This run uses the ASAP7 PDK with modified .lib files. The gates' delay, capacitance and power values were changed, so the results differ from those of the original ASAP7. The other PDK files (.lef, .gds, wire RC) are unchanged.

File: src/rtl/syst_node_pkg.sv
// syst_node_pkg: shared bounds, complex-pair type and width-generic saturation helpers
package syst_node_pkg;
  localparam int MUL_PIPE_MIN = 1;
  localparam int MUL_PIPE_MAX = 3;
  localparam int SAT_W = 128;
  typedef struct packed {
    logic signed [15:0] re;
    logic signed [15:0] im;
  } cplx_t;
  function automatic logic sat_ovf(input logic signed [SAT_W-1:0] v, input int w);
    logic signed [SAT_W-1:0] hi;
    hi = (128'sd1 <<< (w - 1)) - 128'sd1;
    return (v > hi) || (v < ~hi);
  endfunction
  function automatic logic signed [SAT_W-1:0] sat_val(input logic signed [SAT_W-1:0] v, input int w);
    logic signed [SAT_W-1:0] hi;
    hi = (128'sd1 <<< (w - 1)) - 128'sd1;
    return (v > hi) ? hi : (v < ~hi) ? ~hi : v;
  endfunction
endpackage

File: src/rtl/syst_node_cplx_mult.sv
// cplx_mult_pipe: exact complex multiply with NP enable-gated stages and a delayed sideband
module cplx_mult_pipe
  import syst_node_pkg::*;
#(
  parameter int XW = 16,
  parameter int WW = 16,
  parameter int DW = 64,
  parameter int NP = 2,
  localparam int PW = XW + WW + 1
) (
  input  logic                 clk,
  input  logic                 arstn,
  input  logic                 enable,
  input  logic signed [XW-1:0] x_re,
  input  logic signed [XW-1:0] x_im,
  input  logic signed [WW-1:0] w_re,
  input  logic signed [WW-1:0] w_im,
  input  logic [DW-1:0]        side_i,
  input  logic                 valid_i,
  output logic signed [PW-1:0] p_re,
  output logic signed [PW-1:0] p_im,
  output logic [DW-1:0]        side_o,
  output logic                 valid_o
);
  localparam int NS = NP < MUL_PIPE_MIN ? MUL_PIPE_MIN : NP > MUL_PIPE_MAX ? MUL_PIPE_MAX : NP;
  logic signed [PW-1:0] xr, xi, wr, wi, re0, im0;
  logic signed [PW-1:0] re_q [NS];
  logic signed [PW-1:0] im_q [NS];
  logic [DW-1:0] sd_q [NS];
  logic [NS-1:0] v_q;
  assign xr = PW'(x_re);
  assign xi = PW'(x_im);
  assign wr = PW'(w_re);
  assign wi = PW'(w_im);
  assign re0 = xr * wr - xi * wi;
  assign im0 = xr * wi + xi * wr;
  always_ff @(posedge clk)
    if (!arstn) begin
      for (int i = 0; i < NS; i++) begin
        re_q[i] <= '0;
        im_q[i] <= '0;
        sd_q[i] <= '0;
        v_q[i] <= 1'b0;
      end
    end else if (enable) begin
      re_q[0] <= re0;
      im_q[0] <= im0;
      sd_q[0] <= side_i;
      v_q[0] <= valid_i;
      for (int i = 1; i < NS; i++) begin
        re_q[i] <= re_q[i-1];
        im_q[i] <= im_q[i-1];
        sd_q[i] <= sd_q[i-1];
        v_q[i] <= v_q[i-1];
      end
    end
  assign p_re = re_q[NS-1];
  assign p_im = im_q[NS-1];
  assign side_o = sd_q[NS-1];
  assign valid_o = v_q[NS-1];
endmodule

File: src/rtl/syst_node_cplx.sv
// syst_node_cplx: systolic complex MAC node with shadow/active weight chain and saturating sum
module syst_node_cplx
  import syst_node_pkg::*;
#(
  parameter int W_WIDTH  = 16,
  parameter int X_WIDTH  = 16,
  parameter int SI_WIDTH = 32,
  parameter int SO_WIDTH = 32,
  parameter int MUL_PIPE = 2,
  parameter int SAT_EN   = 1
) (
  input  logic                       clk,
  input  logic                       arstn,
  input  logic                       enable,
  input  logic signed [W_WIDTH-1:0]  w_re_i,
  input  logic signed [W_WIDTH-1:0]  w_im_i,
  input  logic                       w_valid_i,
  input  logic                       w_swap,
  output logic signed [W_WIDTH-1:0]  w_re_o,
  output logic signed [W_WIDTH-1:0]  w_im_o,
  output logic                       w_valid_o,
  input  logic signed [X_WIDTH-1:0]  x_re_i,
  input  logic signed [X_WIDTH-1:0]  x_im_i,
  input  logic                       valid_x_i,
  input  logic signed [SI_WIDTH-1:0] psumm_re_i,
  input  logic signed [SI_WIDTH-1:0] psumm_im_i,
  input  logic                       valid_psumm_i,
  output logic signed [SO_WIDTH-1:0] psumm_re_o,
  output logic signed [SO_WIDTH-1:0] psumm_im_o,
  output logic                       valid_o,
  output logic signed [X_WIDTH-1:0]  x_re_o,
  output logic signed [X_WIDTH-1:0]  x_im_o,
  output logic                       valid_x_o,
  output logic                       sat_o,
  input  logic                       clr_sat
);
  localparam int PW = X_WIDTH + W_WIDTH + 1;
  logic signed [W_WIDTH-1:0] sh_re, sh_im, ac_re, ac_im;
  logic signed [PW-1:0] p_re, p_im;
  logic [2*SI_WIDTH-1:0] ps_d;
  logic mv, ovf;
  logic signed [SAT_W-1:0] s_re, s_im;
  logic signed [SO_WIDTH-1:0] r_re, r_im;
  cplx_mult_pipe #(.XW(X_WIDTH), .WW(W_WIDTH), .DW(2*SI_WIDTH), .NP(MUL_PIPE)) u_mult (
    .clk(clk), .arstn(arstn), .enable(enable),
    .x_re(x_re_i), .x_im(x_im_i), .w_re(ac_re), .w_im(ac_im),
    .side_i({psumm_re_i, psumm_im_i}), .valid_i(valid_x_i && valid_psumm_i),
    .p_re(p_re), .p_im(p_im), .side_o(ps_d), .valid_o(mv)
  );
  always_comb begin
    s_re = SAT_W'(p_re) + SAT_W'($signed(ps_d[2*SI_WIDTH-1:SI_WIDTH]));
    s_im = SAT_W'(p_im) + SAT_W'($signed(ps_d[SI_WIDTH-1:0]));
    r_re = SO_WIDTH'(SAT_EN != 0 ? sat_val(s_re, SO_WIDTH) : s_re);
    r_im = SO_WIDTH'(SAT_EN != 0 ? sat_val(s_im, SO_WIDTH) : s_im);
    ovf = (SAT_EN != 0) && (sat_ovf(s_re, SO_WIDTH) || sat_ovf(s_im, SO_WIDTH));
  end
  // weight chain runs free of enable; only the swap into active is gated
  always_ff @(posedge clk)
    if (!arstn) begin
      sh_re <= '0;
      sh_im <= '0;
      ac_re <= '0;
      ac_im <= '0;
      w_re_o <= '0;
      w_im_o <= '0;
      w_valid_o <= 1'b0;
    end else begin
      w_valid_o <= w_valid_i;
      if (w_valid_i) begin
        sh_re <= w_re_i;
        sh_im <= w_im_i;
        w_re_o <= sh_re;
        w_im_o <= sh_im;
      end
      if (w_swap && enable) begin
        ac_re <= sh_re;
        ac_im <= sh_im;
      end
    end
  always_ff @(posedge clk)
    if (!arstn) begin
      x_re_o <= '0;
      x_im_o <= '0;
      valid_x_o <= 1'b0;
      psumm_re_o <= '0;
      psumm_im_o <= '0;
      valid_o <= 1'b0;
      sat_o <= 1'b0;
    end else begin
      if (enable) begin
        x_re_o <= x_re_i;
        x_im_o <= x_im_i;
        valid_x_o <= valid_x_i;
        valid_o <= mv;
        if (mv) begin
          psumm_re_o <= r_re;
          psumm_im_o <= r_im;
        end
      end
      sat_o <= (enable && mv && ovf) ? 1'b1 : clr_sat ? 1'b0 : sat_o;
    end
endmodule

File: config.mk
export PLATFORM = asap7
export DESIGN_NAME = syst_node_cplx
export DESIGN_NICKNAME = d
export VERILOG_FILES = /design/src/rtl/syst_node_pkg.sv /design/src/rtl/syst_node_cplx_mult.sv /design/src/rtl/syst_node_cplx.sv
export SDC_FILE = /design/constraint.sdc
export NUM_CORES = 2
export LEC_CHECK = 0
export BC_NLDM_LIB_FILES = /design/modified/asap7sc7p5t_AO_RVT_FF_nldm_211120.lib /design/modified/asap7sc7p5t_INVBUF_RVT_FF_nldm_220122.lib /design/modified/asap7sc7p5t_OA_RVT_FF_nldm_211120.lib /design/modified/asap7sc7p5t_SIMPLE_RVT_FF_nldm_211120.lib /design/modified/asap7sc7p5t_SEQ_RVT_FF_nldm_220123.lib
export BUFFER_PORTS_ARGS = -buffer_cell BUFx2_ASAP7_75t_R
export CAP_MARGIN = 20
export CORE_MARGIN = 1
export CORE_UTILIZATION = 61
export CORNER = BC
export CTS_CLUSTER_SIZE = 20
export DETAILED_ROUTE_END_ITERATION = 7
export MAX_ROUTING_LAYER = M5
export PLACE_DENSITY = 0.81
export REMOVE_ABC_BUFFERS = 1
export SLEW_MARGIN = 20
export SYNTH_ARGS = -nofsm -noshare
export SYNTH_HDL_FRONTEND = slang
export SYNTH_SLANG_ARGS = --single-unit
File: constraint.sdc
# times in ps, capacitances in fF
create_clock -name clk -period 1630 [get_ports clk]
set_input_delay 244.5 -clock clk [delete_from_list [all_inputs] [get_ports clk]]
set_output_delay 244.5 -clock clk [all_outputs]
set_load 2 [all_outputs]
File: asap7_excerpts/config.mk
# From asap7/config.mk (excerpt)
# The design's config.mk overrides what is set with ?=.
export DONT_USE_CELLS          = *x1p*_ASAP7* *xp*_ASAP7*
export DONT_USE_CELLS          += SDF* ICG*
export MIN_ROUTING_LAYER       ?= M2
export MIN_CLK_ROUTING_LAYER   ?= M4
export MAX_ROUTING_LAYER       ?= M7
File: asap7_excerpts/tech.lef
# From asap7/lef/asap7_tech_1x_201209.lef (excerpt)
LAYER M1
  TYPE ROUTING ;
  DIRECTION VERTICAL ;
  PITCH 0.036 ;
  WIDTH 0.018 ;
END M1
LAYER M2
  TYPE ROUTING ;
  DIRECTION HORIZONTAL ;
  WIDTH 0.018 ;
  PITCH 0.045 0.036 ;
END M2
LAYER M3
  TYPE ROUTING ;
  DIRECTION VERTICAL ;
  PITCH 0.036 ;
  WIDTH 0.018 ;
END M3
LAYER M4
  TYPE ROUTING ;
  DIRECTION HORIZONTAL ;
  PITCH 0.048 ;
  WIDTH 0.024 ;
END M4
LAYER M5
  TYPE ROUTING ;
  DIRECTION VERTICAL ;
  PITCH 0.048 ;
  WIDTH 0.024 ;
END M5
LAYER M6
  TYPE ROUTING ;
  DIRECTION HORIZONTAL ;
  PITCH 0.064 ;
  WIDTH 0.032 ;
END M6
LAYER M7
  TYPE ROUTING ;
  DIRECTION VERTICAL ;
  PITCH 0.064 ;
  WIDTH 0.032 ;
  TYPE ROUTING ;
  DIRECTION VERTICAL ;
END M7
# From asap7/lef/asap7sc7p5t_28_R_1x_220121a.lef (excerpt)
SITE asap7sc7p5t
  CLASS CORE ;
  SIZE 0.054 BY 0.270 ;
END asap7sc7p5t
File: asap7_excerpts/setRC.tcl
# From asap7/setRC.tcl (excerpt)
# kohm/um and fF/um, for estimates until the routed wires are extracted.
set_layer_rc -layer M2 -resistance 4.62311E-02 -capacitance 1.84542E-01
set_layer_rc -layer M3 -resistance 3.63251E-02 -capacitance 1.53955E-01
set_layer_rc -layer M4 -resistance 2.03083E-02 -capacitance 1.89434E-01
set_layer_rc -layer M5 -resistance 1.93005E-02 -capacitance 1.71593E-01
set_layer_rc -layer M6 -resistance 1.18619E-02 -capacitance 1.76146E-01
set_layer_rc -layer M7 -resistance 1.25311E-02 -capacitance 1.47030E-01
set_wire_rc -signal -resistance 3.23151E-02 -capacitance 1.73323E-01
set_wire_rc -clock -resistance 5.13971E-02 -capacitance 1.44549E-01
File: asap7_excerpts/modified/cells.lib
/* Modified .lib (not the original ASAP7 values) */
/* Excerpt of the modified library that the flow read. It holds, for a selection of cell families,
   the type with the most instances after synthesis. Some cells of the worst setup path after layout
   are included. Some of that path's arcs have their delay table, with only the index points near
   the path's slews and loads. Where several tables fit an arc's edges, the slowest sets its delay;
   tables that set no delay on this path are left out. The other tables are samples, cut to their
   first index points. Units and nominal conditions, the same in each file, are given once.
   Everything else is left out. */
/* /design/modified/asap7sc7p5t_AO_RVT_FF_nldm_211120.lib (modified) */
library (asap7sc7p5t_AO_RVT_FF_nldm_211120) {
  delay_model : table_lookup;
  capacitive_load_unit (1,ff);
  leakage_power_unit : "1pW";
  time_unit : "1ps";
  voltage_unit : "1V";
  nom_voltage : 0.77;
  lu_table_template (delay_template_7x7_x1) {
    variable_1 : input_net_transition;
    variable_2 : total_output_net_capacitance;
  }
  cell (AO21x1_ASAP7_75t_R) {
    area : 0.08748;
    leakage_power () {
      value : 66.4322;
    }
    pin (Y) {
      direction : output;
      function : "(A1 * A2) + (B)";
      timing () {
        related_pin : "A1";
        timing_sense : positive_unate;
        timing_type : combinational;
        cell_rise (delay_template_7x7_x1) {
          index_1 ("5, 10, 20, 40");
          index_2 ("0.72, 1.44");
          values ( \
            "19.5657, 23.1752", \
            "20.9589, 24.5742", \
            "23.2655, 26.947", \
            "26.4605, 30.1882" \
          );
        }
      }
    }
    pin (A1) {
      direction : input;
      capacitance : 0.582808;
      rise_capacitance : 0.582808;
      fall_capacitance : 0.574901;
    }
    pin (A2) {
      direction : input;
      capacitance : 0.596123;
      rise_capacitance : 0.596123;
      fall_capacitance : 0.595961;
    }
    pin (B) {
      direction : input;
      capacitance : 0.596395;
      rise_capacitance : 0.589209;
      fall_capacitance : 0.596395;
    }
  }
}
/* /design/modified/asap7sc7p5t_INVBUF_RVT_FF_nldm_220122.lib (modified) */
library (asap7sc7p5t_INVBUF_RVT_FF_nldm_211120) {
  lu_table_template (delay_template_7x7_x1) {
    variable_1 : input_net_transition;
    variable_2 : total_output_net_capacitance;
  }
  cell (BUFx2_ASAP7_75t_R) {
    area : 0.0729;
    leakage_power () {
      value : 65.2339;
    }
    pin (Y) {
      direction : output;
      function : "A";
      timing () {
        related_pin : "A";
        timing_sense : positive_unate;
        timing_type : combinational;
        cell_rise (delay_template_7x7_x1) {
          index_1 ("5, 10, 20");
          index_2 ("1.44, 2.88");
          values ( \
            "15.9129, 18.7808", \
            "17.825, 20.6856", \
            "21.2135, 24.0562" \
          );
        }
      }
    }
    pin (A) {
      direction : input;
      capacitance : 0.513567;
      rise_capacitance : 0.513567;
      fall_capacitance : 0.513268;
    }
  }
  cell (INVx1_ASAP7_75t_R) {
    area : 0.04374;
    leakage_power () {
      value : 25.4406;
    }
    pin (Y) {
      direction : output;
      function : "!A";
    }
    pin (A) {
      direction : input;
      capacitance : 0.888831;
      rise_capacitance : 0.888781;
      fall_capacitance : 0.888831;
    }
  }
  cell (INVx4_ASAP7_75t_R) {
    area : 0.08748;
    pin (Y) {
      direction : output;
      function : "!A";
      timing () {
        related_pin : "A";
        timing_sense : negative_unate;
        timing_type : combinational;
        cell_fall (delay_template_7x7_x1) {
          index_1 ("80, 160");
          index_2 ("11.52, 23.04, 46.08");
          values ( \
            "29.8772, 44.6752, 66.855", \
            "37.988, 57.6397, 87.2461" \
          );
        }
      }
    }
    pin (A) {
      direction : input;
      capacitance : 3.37129;
      rise_capacitance : 3.37129;
      fall_capacitance : 3.36649;
    }
  }
}
/* /design/modified/asap7sc7p5t_OA_RVT_FF_nldm_211120.lib (modified) */
library (asap7sc7p5t_OA_RVT_FF_nldm_211120) {
  lu_table_template (delay_template_7x7_x1) {
    variable_1 : input_net_transition;
    variable_2 : total_output_net_capacitance;
  }
  cell (OA211x2_ASAP7_75t_R) {
    area : 0.11664;
    leakage_power () {
      value : 87.896;
    }
    pin (Y) {
      direction : output;
      function : "(A1 * B * C) + (A2 * B * C)";
    }
    pin (A1) {
      direction : input;
      capacitance : 0.476226;
      rise_capacitance : 0.472242;
      fall_capacitance : 0.476226;
    }
    pin (A2) {
      direction : input;
      capacitance : 0.501969;
      rise_capacitance : 0.501659;
      fall_capacitance : 0.501969;
    }
    pin (B) {
      direction : input;
      capacitance : 0.384575;
      rise_capacitance : 0.384575;
      fall_capacitance : 0.378656;
    }
    pin (C) {
      direction : input;
      capacitance : 0.39359;
      rise_capacitance : 0.39359;
      fall_capacitance : 0.386445;
    }
  }
  cell (OAI21x1_ASAP7_75t_R) {
    area : 0.11664;
    pin (Y) {
      direction : output;
      function : "(!A1 * !A2) + (!B)";
      timing () {
        related_pin : "A1";
        timing_sense : negative_unate;
        timing_type : combinational;
        cell_rise (delay_template_7x7_x1) {
          index_1 ("40, 80");
          index_2 ("1.44, 2.88");
          values ( \
            "24.6055, 31.558", \
            "32.4031, 41.489" \
          );
        }
      }
    }
    pin (A1) {
      direction : input;
      capacitance : 1.0905;
      rise_capacitance : 1.0905;
      fall_capacitance : 1.07793;
    }
    pin (A2) {
      direction : input;
      capacitance : 0.94945;
      rise_capacitance : 0.948297;
      fall_capacitance : 0.94945;
    }
    pin (B) {
      direction : input;
      capacitance : 1.21342;
      rise_capacitance : 1.21288;
      fall_capacitance : 1.21342;
    }
  }
}
/* /design/modified/asap7sc7p5t_SIMPLE_RVT_FF_nldm_211120.lib (modified) */
library (asap7sc7p5t_SIMPLE_RVT_FF_nldm_250407) {
  lu_table_template (delay_template_7x7) {
    variable_1 : input_net_transition;
    variable_2 : total_output_net_capacitance;
  }
  power_lut_template (power_template_7x7) {
    variable_1 : input_transition_time;
    variable_2 : total_output_net_capacitance;
  }
  cell (AND2x2_ASAP7_75t_R) {
    area : 0.08748;
    cell_leakage_power : 82.2506;
    leakage_power () {
      value : 82.2506;
    }
    pin (Y) {
      direction : output;
      function : "(A * B)";
      timing () {
        related_pin : "A";
        timing_sense : positive_unate;
        timing_type : combinational;
        cell_fall (delay_template_7x7) {
          index_1 ("80, 160");
          index_2 ("1.44, 2.88");
          values ( \
            "43.929, 47.3765", \
            "58.4592, 62.2955" \
          );
        }
      }
      internal_power () {
        related_pin : "B";
        rise_power (power_template_7x7) {
          index_1 ("5, 10, 20");
          index_2 ("1.44, 2.88");
          values ( \
            "0.762266, 0.787721", \
            "0.750739, 0.772989", \
            "0.736234, 0.749996" \
          );
        }
      }
    }
    pin (A) {
      direction : input;
      capacitance : 0.757806;
      rise_capacitance : 0.757806;
      fall_capacitance : 0.742676;
    }
    pin (B) {
      direction : input;
      capacitance : 0.773195;
      rise_capacitance : 0.772026;
      fall_capacitance : 0.773195;
    }
  }
  cell (FAx1_ASAP7_75t_R) {
    area : 0.20412;
    cell_leakage_power : 126.524;
    leakage_power () {
      value : 126.524;
    }
    pin (CON) {
      direction : output;
      function : "(!A * !B) + (!A * !CI) + (!B * !CI)";
      internal_power () {
        related_pin : "CI";
        rise_power (power_template_7x7) {
          index_1 ("5, 10");
          index_2 ("0.72, 1.44, 2.88");
          values ( \
            "0.710383, 0.715276, 0.718879", \
            "0.699929, 0.707601, 0.714227" \
          );
        }
      }
    }
    pin (SN) {
      direction : output;
      function : "(A * B * !CI) + (A * !B * CI) + (!A * B * CI) + (!A * !B * !CI)";
      timing () {
        related_pin : "B";
        timing_sense : positive_unate;
        timing_type : combinational;
        when : "(!A * CI)";
        cell_fall (delay_template_7x7) {
          index_1 ("10, 20");
          index_2 ("1.44, 2.88");
          values ( \
            "43.8962, 65.4186", \
            "47.4313, 69.0169" \
          );
        }
      }
    }
    pin (A) {
      direction : input;
      capacitance : 1.87982;
      rise_capacitance : 1.87982;
      fall_capacitance : 1.87809;
    }
    pin (B) {
      direction : input;
      capacitance : 2.06262;
      rise_capacitance : 2.05961;
      fall_capacitance : 2.06262;
    }
    pin (CI) {
      direction : input;
      capacitance : 1.51919;
      rise_capacitance : 1.51712;
      fall_capacitance : 1.51919;
    }
  }
  cell (NAND2x1_ASAP7_75t_R) {
    area : 0.08748;
    cell_leakage_power : 64.2601;
    leakage_power () {
      value : 64.2601;
    }
    pin (Y) {
      direction : output;
      function : "(!A) + (!B)";
      timing () {
        related_pin : "A";
        timing_sense : negative_unate;
        timing_type : combinational;
        cell_rise (delay_template_7x7) {
          index_1 ("5, 10, 20");
          index_2 ("0.72, 1.44");
          values ( \
            "10.7018, 13.4649", \
            "12.9637, 15.7433", \
            "16.9661, 20.2734" \
          );
        }
      }
    }
    pin (A) {
      direction : input;
      capacitance : 1.12214;
      rise_capacitance : 1.12214;
      fall_capacitance : 1.08712;
    }
    pin (B) {
      direction : input;
      capacitance : 1.12377;
      rise_capacitance : 1.1221;
      fall_capacitance : 1.12377;
    }
  }
  cell (NOR2x1_ASAP7_75t_R) {
    area : 0.08748;
    cell_leakage_power : 58.2586;
    leakage_power () {
      value : 58.2586;
    }
    pin (Y) {
      direction : output;
      function : "(!A * !B)";
      timing () {
        related_pin : "A";
        timing_sense : negative_unate;
        timing_type : combinational;
        cell_rise (delay_template_7x7) {
          index_1 ("5, 10");
          index_2 ("0.72, 1.44, 2.88");
          values ( \
            "8.51189, 10.8817, 15.5169", \
            "10.0408, 12.4863, 17.1446" \
          );
        }
      }
    }
    pin (A) {
      direction : input;
      capacitance : 1.07855;
      rise_capacitance : 1.04222;
      fall_capacitance : 1.07855;
    }
    pin (B) {
      direction : input;
      capacitance : 1.09315;
      rise_capacitance : 1.09315;
      fall_capacitance : 1.09121;
    }
  }
  cell (OR2x2_ASAP7_75t_R) {
    area : 0.08748;
    cell_leakage_power : 93.9831;
    leakage_power () {
      value : 93.9831;
    }
    pin (Y) {
      direction : output;
      function : "(A) + (B)";
      timing () {
        related_pin : "A";
        timing_sense : positive_unate;
        timing_type : combinational;
        cell_rise (delay_template_7x7) {
          index_1 ("5, 10, 20");
          index_2 ("1.44, 2.88, 5.76");
          values ( \
            "15.8549, 18.4693, 23.0781", \
            "17.5873, 20.1949, 24.8123", \
            "20.8523, 23.4599, 28.065" \
          );
        }
      }
    }
    pin (A) {
      direction : input;
      capacitance : 0.510966;
      rise_capacitance : 0.499745;
      fall_capacitance : 0.510966;
    }
    pin (B) {
      direction : input;
      capacitance : 0.509117;
      rise_capacitance : 0.509117;
      fall_capacitance : 0.508609;
    }
  }
  cell (XNOR2x2_ASAP7_75t_R) {
    area : 0.16038;
    cell_leakage_power : 126.579;
    leakage_power () {
      value : 126.579;
    }
    pin (Y) {
      direction : output;
      function : "(A * B) + (!A * !B)";
      timing () {
        related_pin : "B";
        timing_sense : negative_unate;
        timing_type : combinational;
        when : "!A";
        cell_fall (delay_template_7x7) {
          index_1 ("10, 20");
          index_2 ("1.44, 2.88, 5.76");
          values ( \
            "31.9425, 35.1536, 40.4241", \
            "34.3113, 37.524, 42.8064" \
          );
        }
      }
    }
    pin (A) {
      direction : input;
      capacitance : 1.11471;
      rise_capacitance : 1.1081;
      fall_capacitance : 1.11471;
    }
    pin (B) {
      direction : input;
      capacitance : 1.04477;
      rise_capacitance : 1.04477;
      fall_capacitance : 0.945764;
    }
  }
}
/* /design/modified/asap7sc7p5t_SEQ_RVT_FF_nldm_220123.lib (modified) */
library (asap7sc7p5t_SEQ_RVT_FF_nldm_220123) {
  lu_table_template (delay_template_7x7) {
    variable_1 : input_net_transition;
    variable_2 : total_output_net_capacitance;
  }
  power_lut_template (passive_power_template_7x1) {
    variable_1 : input_transition_time;
  }
  cell (DFFHQNx1_ASAP7_75t_R) {
    area : 0.2916;
    leakage_power () {
      value : 129.6;
    }
    pin (QN) {
      direction : output;
      function : "IQN";
      timing () {
        related_pin : "CLK";
        timing_sense : non_unate;
        timing_type : rising_edge;
        cell_rise (delay_template_7x7) {
          index_1 ("10, 20, 40");
          index_2 ("5.76, 11.52, 23.04");
          values ( \
            "83.0065, 107.922, 155.338", \
            "87.0305, 111.923, 159.354", \
            "92.8164, 117.709, 165.146" \
          );
        }
      }
    }
    pin (CLK) {
      direction : input;
      capacitance : 0.589871;
      rise_capacitance : 0.584717;
      fall_capacitance : 0.589871;
      internal_power () {
        when : "(!D * !QN)";
        fall_power (passive_power_template_7x1) {
          index_1 ("5, 10, 20");
          values ( \
            "0.554753, 0.550275, 0.54629" \
          );
        }
      }
    }
    pin (D) {
      direction : input;
      capacitance : 0.702125;
      rise_capacitance : 0.702125;
      fall_capacitance : 0.699759;
    }
    ff (IQN,IQNN) {
      clocked_on : "CLK";
      next_state : "!D";
    }
  }
}
Results with the modified .lib:
The excerpt's cells in the synthesized netlist --
Instances and area:
- INVx1 | count 1900, area 83.106 µm²
- AND2x2 | count 985, area 86.168 µm²
- FAx1 | count 943, area 192.485 µm²
- NAND2x1 | count 514, area 44.965 µm²
- OA211x2 | count 483, area 56.337 µm²
- BUFx2 | count 464, area 33.826 µm²
- DFFHQNx1 | count 458, area 133.553 µm²
- XNOR2x2 | count 415, area 66.558 µm²
- NOR2x1 | count 267, area 23.357 µm²
- AO21x1 | count 219, area 19.158 µm²
- OR2x2 | count 140, area 12.247 µm²
- OAI21x1 | count 31, area 3.616 µm²
- INVx4 | count 1, area 0.087 µm²
- types not in the excerpt (38) | count 1286, area 167.189 µm²
- all cells | count 8106, area 922.652 µm²

Worst setup path after layout, arc by arc --
Extracted parasitics: loads include the wires, and delays are computed at the effective capacitance, not at the whole load.
Launch: kind flip-flop to flip-flop, clock arrival at the launching flip-flop 105.8 ps
Arc by arc:
- DFFHQNx1 | timing arc CLK -> QN, edges rise -> rise, input wire delay 0.0 ps, input slew 16.1 ps, output load 11.22 fF, cell delay 108.2 ps
- INVx4 | timing arc A -> Y, edges rise -> fall, input wire delay 1.1 ps, input slew 118.3 ps, output load 35.72 fF, cell delay 59.6 ps
- AND2x2 | timing arc A -> Y, edges fall -> fall, input wire delay 4.1 ps, input slew 101.4 ps, output load 2.12 fF, cell delay 49.4 ps
- FAx1 | timing arc B -> SN, edges fall -> fall, input wire delay 0.1 ps, input slew 15.9 ps, output load 2.81 fF, cell delay 65.7 ps
- INVx1 | timing arc A -> Y, edges fall -> rise, input wire delay 0.4 ps, input slew 71.1 ps, output load 1.82 fF, cell delay 27.1 ps
- XNOR2x2 | timing arc A -> Y, edges rise -> rise, input wire delay 0.1 ps, input slew 33.7 ps, output load 2.19 fF, cell delay 33.5 ps
- XNOR2x2 | timing arc A -> Y, edges rise -> fall, input wire delay 0.2 ps, input slew 14.3 ps, output load 1.91 fF, cell delay 34.3 ps
- FAx1 | timing arc A -> CON, edges fall -> rise, input wire delay 0.1 ps, input slew 12.2 ps, output load 5.61 fF, cell delay 49.4 ps
- FAx1 | timing arc CON -> SN, edges rise -> fall, input wire delay 0.0 ps, input slew 100.6 ps, output load 1.96 fF, cell delay 32.7 ps
- FAx1 | timing arc A -> CON, edges fall -> rise, input wire delay 0.1 ps, input slew 54.3 ps, output load 10.56 fF, cell delay 92.3 ps
- FAx1 | timing arc CON -> SN, edges rise -> fall, input wire delay 0.0 ps, input slew 169.4 ps, output load 2.95 fF, cell delay 48.5 ps
- INVx1 | timing arc A -> Y, edges fall -> rise, input wire delay 0.3 ps, input slew 75.0 ps, output load 5.15 fF, cell delay 46.8 ps
- (+11 left out)
- OA21x2 | timing arc A1 -> Y, edges rise -> rise, input wire delay 0.2 ps, input slew 32.7 ps, output load 1.33 fF, cell delay 30.6 ps
- OA21x2 | timing arc A1 -> Y, edges rise -> rise, input wire delay 0.1 ps, input slew 11.9 ps, output load 2.49 fF, cell delay 26.7 ps
- MAJx2 | timing arc C -> Y, edges rise -> rise, input wire delay 0.2 ps, input slew 16.1 ps, output load 2.91 fF, cell delay 26.4 ps
- MAJx2 | timing arc C -> Y, edges rise -> rise, input wire delay 0.2 ps, input slew 17.9 ps, output load 1.73 fF, cell delay 24.3 ps
- XNOR2x2 | timing arc B -> Y, edges rise -> fall, input wire delay 0.1 ps, input slew 15.0 ps, output load 2.99 fF, cell delay 36.4 ps
- XOR2x2 | timing arc B -> Y, edges fall -> rise, input wire delay 0.3 ps, input slew 15.8 ps, output load 3.04 fF, cell delay 37.1 ps
- AND2x2 | timing arc A -> Y, edges rise -> rise, input wire delay 0.3 ps, input slew 17.4 ps, output load 3.04 fF, cell delay 26.5 ps
- AO21x1 | timing arc A1 -> Y, edges rise -> rise, input wire delay 0.1 ps, input slew 18.0 ps, output load 1.13 fF, cell delay 24.8 ps
- AO31x2 | timing arc B -> Y, edges rise -> rise, input wire delay 0.1 ps, input slew 16.4 ps, output load 1.20 fF, cell delay 32.0 ps
- AOI21x1 | timing arc B -> Y, edges rise -> fall, input wire delay 0.1 ps, input slew 14.3 ps, output load 5.63 fF, cell delay 26.8 ps
- OAI21x1 | timing arc A1 -> Y, edges fall -> rise, input wire delay 0.8 ps, input slew 54.2 ps, output load 1.46 fF, cell delay 27.5 ps
- AND5x2 | timing arc D -> Y, edges rise -> rise, input wire delay 0.1 ps, input slew 32.2 ps, output load 0.77 fF, cell delay 43.1 ps
End of the path: data arrival time 1472.1 ps, required time 1712.1 ps, path slack 240.0 ps

Results with the modified .lib:
==> impl_metrics.yaml <==
sta:
  slew_headroom_pct: 21.4
  slew_viol_final: 0
  hold_viol: 0
  rsz0062_at_grt: "no"
  period_minus_slack_ps: 1390
  setup_viol: 0
  clock.fmax_ghz: 0.719
  skew_ps: 16.6
  max_slew.worst_pin.slew_ps: 251
  period_share_pct: 85.3
  tns_ps: 0
global_route:
  grt_pass1_vias: 60500
  grt_overflow: 0
  grt_pass1_wl_mm: 31.3
  grt_usage_pct: 18.7
  grt_max_degree: 113
setup_path:
  cp.required_ps: 1712
  path_delay_family: "adder cells"
  startpoint_type: "register"
  critical_path_buf_inv_count: 4
  cp_max_fo: 32
  cp_slowest_stage_delay_ps: 141
  crit_type: "register to register"
  cp_slowest_cell: "FAx1"
  crit_path_end_kind: "register"
  cp.arrival_ps: 1472
cts:
  clock-sinks: 458
  clockBufferDepth: 3
  ctsResizeCount: 0
  cts_root_buf: "BUFx8"
  cts_made_buffers: 30
  cts_setup_buffers: 0
  cts_tree: "built"
  path_clk_slew_ps: 17
  ctsHoldBuffers: 0
  clock_latency_ps: 111
  h-tree-depth: 1
power_and_ir_drop:
  power-per-cell-area_nw_per_um2: 6340
  seq_power_share_pct: 7.3
  power_frac_clock_pct: 5.7
  leakage_nw: 603
  peakVddDrop_mv: 4.45
  comb_power_share_pct: 87.1
  power.internal_mw: 3.30
  total_power_mw: 5.96
  switching_share_pct: 44.5
  net-switching-power_mw: 2.65
die:
  fp-row-count: 143
  ios: 268
  start_util_pct: 61.5
  dieArea_sq_um: 1670
  die_w_microns: 40.9
  chipHeight_microns: 40.9
  coreArea_sq_um: 1500
place:
  port_buffers: 267
  routabilityCongestion: 0.717
  dp_hpwl_mm: 16.2
worst_hold_path:
  min_path_type: "register to register"
finish:
  area_delta_synth_final_pct: 1.81
  num-nets-final: 9106
  layout-drive-gt1-share_pct: 39.6
  n_fill_cell: 7531
  antenna-diode-count: 0
run:
  cap_violations: 0
drt:
  drt-pass1-iter-count: 5
  drt_iter0_drc: 1553
  vias: 63200
  totalWireLength_mm: 20.0
  ant_nets: 0
  wl_per_cell_microns: 2.38
  routed_via_density: 7.52
  wl_m3_mm: 10.3
  wl_m2_mm: 6.20
  wl_m4_mm: 2.98
  drc: 0
synthesis:
  ys_seq_area_share_pct: 14.5
  synthCells: 8106
  syn_area_sq_um: 923
  synth.distinct_cells: 51
  avgSynthCellArea_sq_um: 0.114
  ys_warn_count: 1
  ys_ff_latch: 458
status:
  status: "completed"
## cells by family after synthesis
family,count (synthesis),share of synthesized area [%]
xor gates and xnor gates,714,12.4
buffers and inverters,2378,12.8
AOI/OAI and AO/OA,1113,14.2
adders and majority gates,1195,24.4
and+or+nand+nor,2248,21.7
DFF,458,14.5
## cell usage in the layout (no fill, tap or decap), types with 32 or more instances in the layout
cell / synthesis / layout
AND2x2: 985 / 985
XOR2x2: 297 / 297
FAx1: 943 / 943
INVx1: 1900 / 1898
BUFx3: 2 / 88
XNOR2x2: 415 / 415
DFFHQNx1: 458 / 456
NAND2x1: 514 / 511
NOR2x1: 267 / 267
AOI21x1: 76 / 76
OA21x2: 117 / 117
AND4x1: 32 / 32
OAI22x1: 43 / 43
OR3x1: 92 / 92
AND3x1: 150 / 150
OA211x2: 483 / 483
MAJx2: 252 / 252
BUFx2: 464 / 264
OR2x2: 140 / 140
AO21x1: 219 / 219
## final cells by class
| type | count | area, sq um | area share [%] |
|---|---|---|---|
| multi-input cells | 5270 | 671 | 71.4 |
| flip-flops and latches | 458 | 134 | 14.2 |
| inverters | 1907 | 83.6 | 8.90 |
| repair buffers | 360 | 28.5 | 3.03 |
| clock buffers | 40 | 10.8 | 1.15 |
| well taps | 358 | 10.4 | 1.11 |
| clock inverters | 11 | 1.43 | 0.152 |
## power by group through the flow
stage	sequential [mW]	combinational (mW)	clock (mW)
6_report	0.432	5.19	0.337
5_1_grt	0.434	5.38	0.357
3_3_place_gp	0.442	5.12	0
4_1_cts	0.432	5.18	0.344
3_5_place_dp	0.443	5.18	0
2_1_floorplan	0.440	4.72	0
## cells in the mapped netlist, drive strengths merged
master  count  area (sq um)
INV      1907          83.6
AND2      985          86.2
FA        943           192
NAND2     514          45.0
OA211     483          56.3
BUF       471          34.7
DFFHQN    458           134
XNOR2     417          66.9
XOR2      297          47.6
NOR2      268          23.5
MAJ       252          33.1
AO21      220          19.3
AND3      150          13.1
OR2       140          12.2
OA21      117          11.9
OR3        93          8.15
AOI21      76          8.86
OAI22      43          6.27
AND4       32          3.27
OAI21      31          3.62
OR4        25          2.55
AO221      24          3.53
AO22       20          2.62
AO211      19          4.43
OA22       18          2.62
AO32       14          1.63
NOR3       12          1.92
OR5        11          1.28
NAND3      10          1.60
OA31       10          2.19
AOI211      9          1.57
AND5        8          1.28
AO31        8          1.87
AOI221      5          1.02
OA221       5          1.17
OA222       4         0.700
AO33        3         0.437
AOI22       2         0.292
OA33        2         0.292
## sequential cells by signal (all words and copies together) (netlist names), 16 cells and up
| register | count |
|---|---|
| u_mult.im_q | 66 |
| w_im_o | 16 |
| x_im_o | 16 |
| psumm_im_o | 32 |
| sh_im | 16 |
| sh_re | 16 |
| u_mult.sd_q | 128 |
| ac_im | 16 |
| u_mult.re_q | 66 |
| ac_re | 16 |
| x_re_o | 16 |
| w_re_o | 16 |
| psumm_re_o | 32 |
## worst paths after layout
| path | cells after the start | end | slack [ps] | start |
|---|---|---|---|---|
| setup / recovery | 32 | u_mult.im_q[0][29] | 240 | ac_im[3] |
| hold / removal | 1 | u_mult.im_q[0][10] | 56 | u_mult.im_q[0][10] |
| setup reg to reg | 32 | u_mult.im_q[0][29] | 240 | ac_im[3] |
| hold reg to reg | 1 | u_mult.im_q[0][10] | 56 | u_mult.im_q[0][10] |
## stage by stage
stage | instances | instance area [sq um] | hold slack, ps | worst slack, ps | utilization (%)
2_1_floorplan | 7635 | 888 | 54.3 | 112 | -
3_3_place_gp | 8350 | 927 | 55.8 | 164 | 61.8
3_5_place_dp | 8350 | 927 | 56.3 | 151 | 61.8
4_1_cts | 8401 | 939 | 56.3 | 247 | 62.6
5_1_grt | 8404 | 939 | 57.6 | 191 | 62.7
6_report | 8404 | 939 | 55.9 | 240 | 62.7
## layer usage
layer	part of all wire (%)	global-route usage (%)
M7	0	-
M6	0	-
M5	2.8	2.28
M4	15	5.16
M3	51	31.0
M2	31	31.4
No activity file was read; power rests on OpenSTA's default activity.
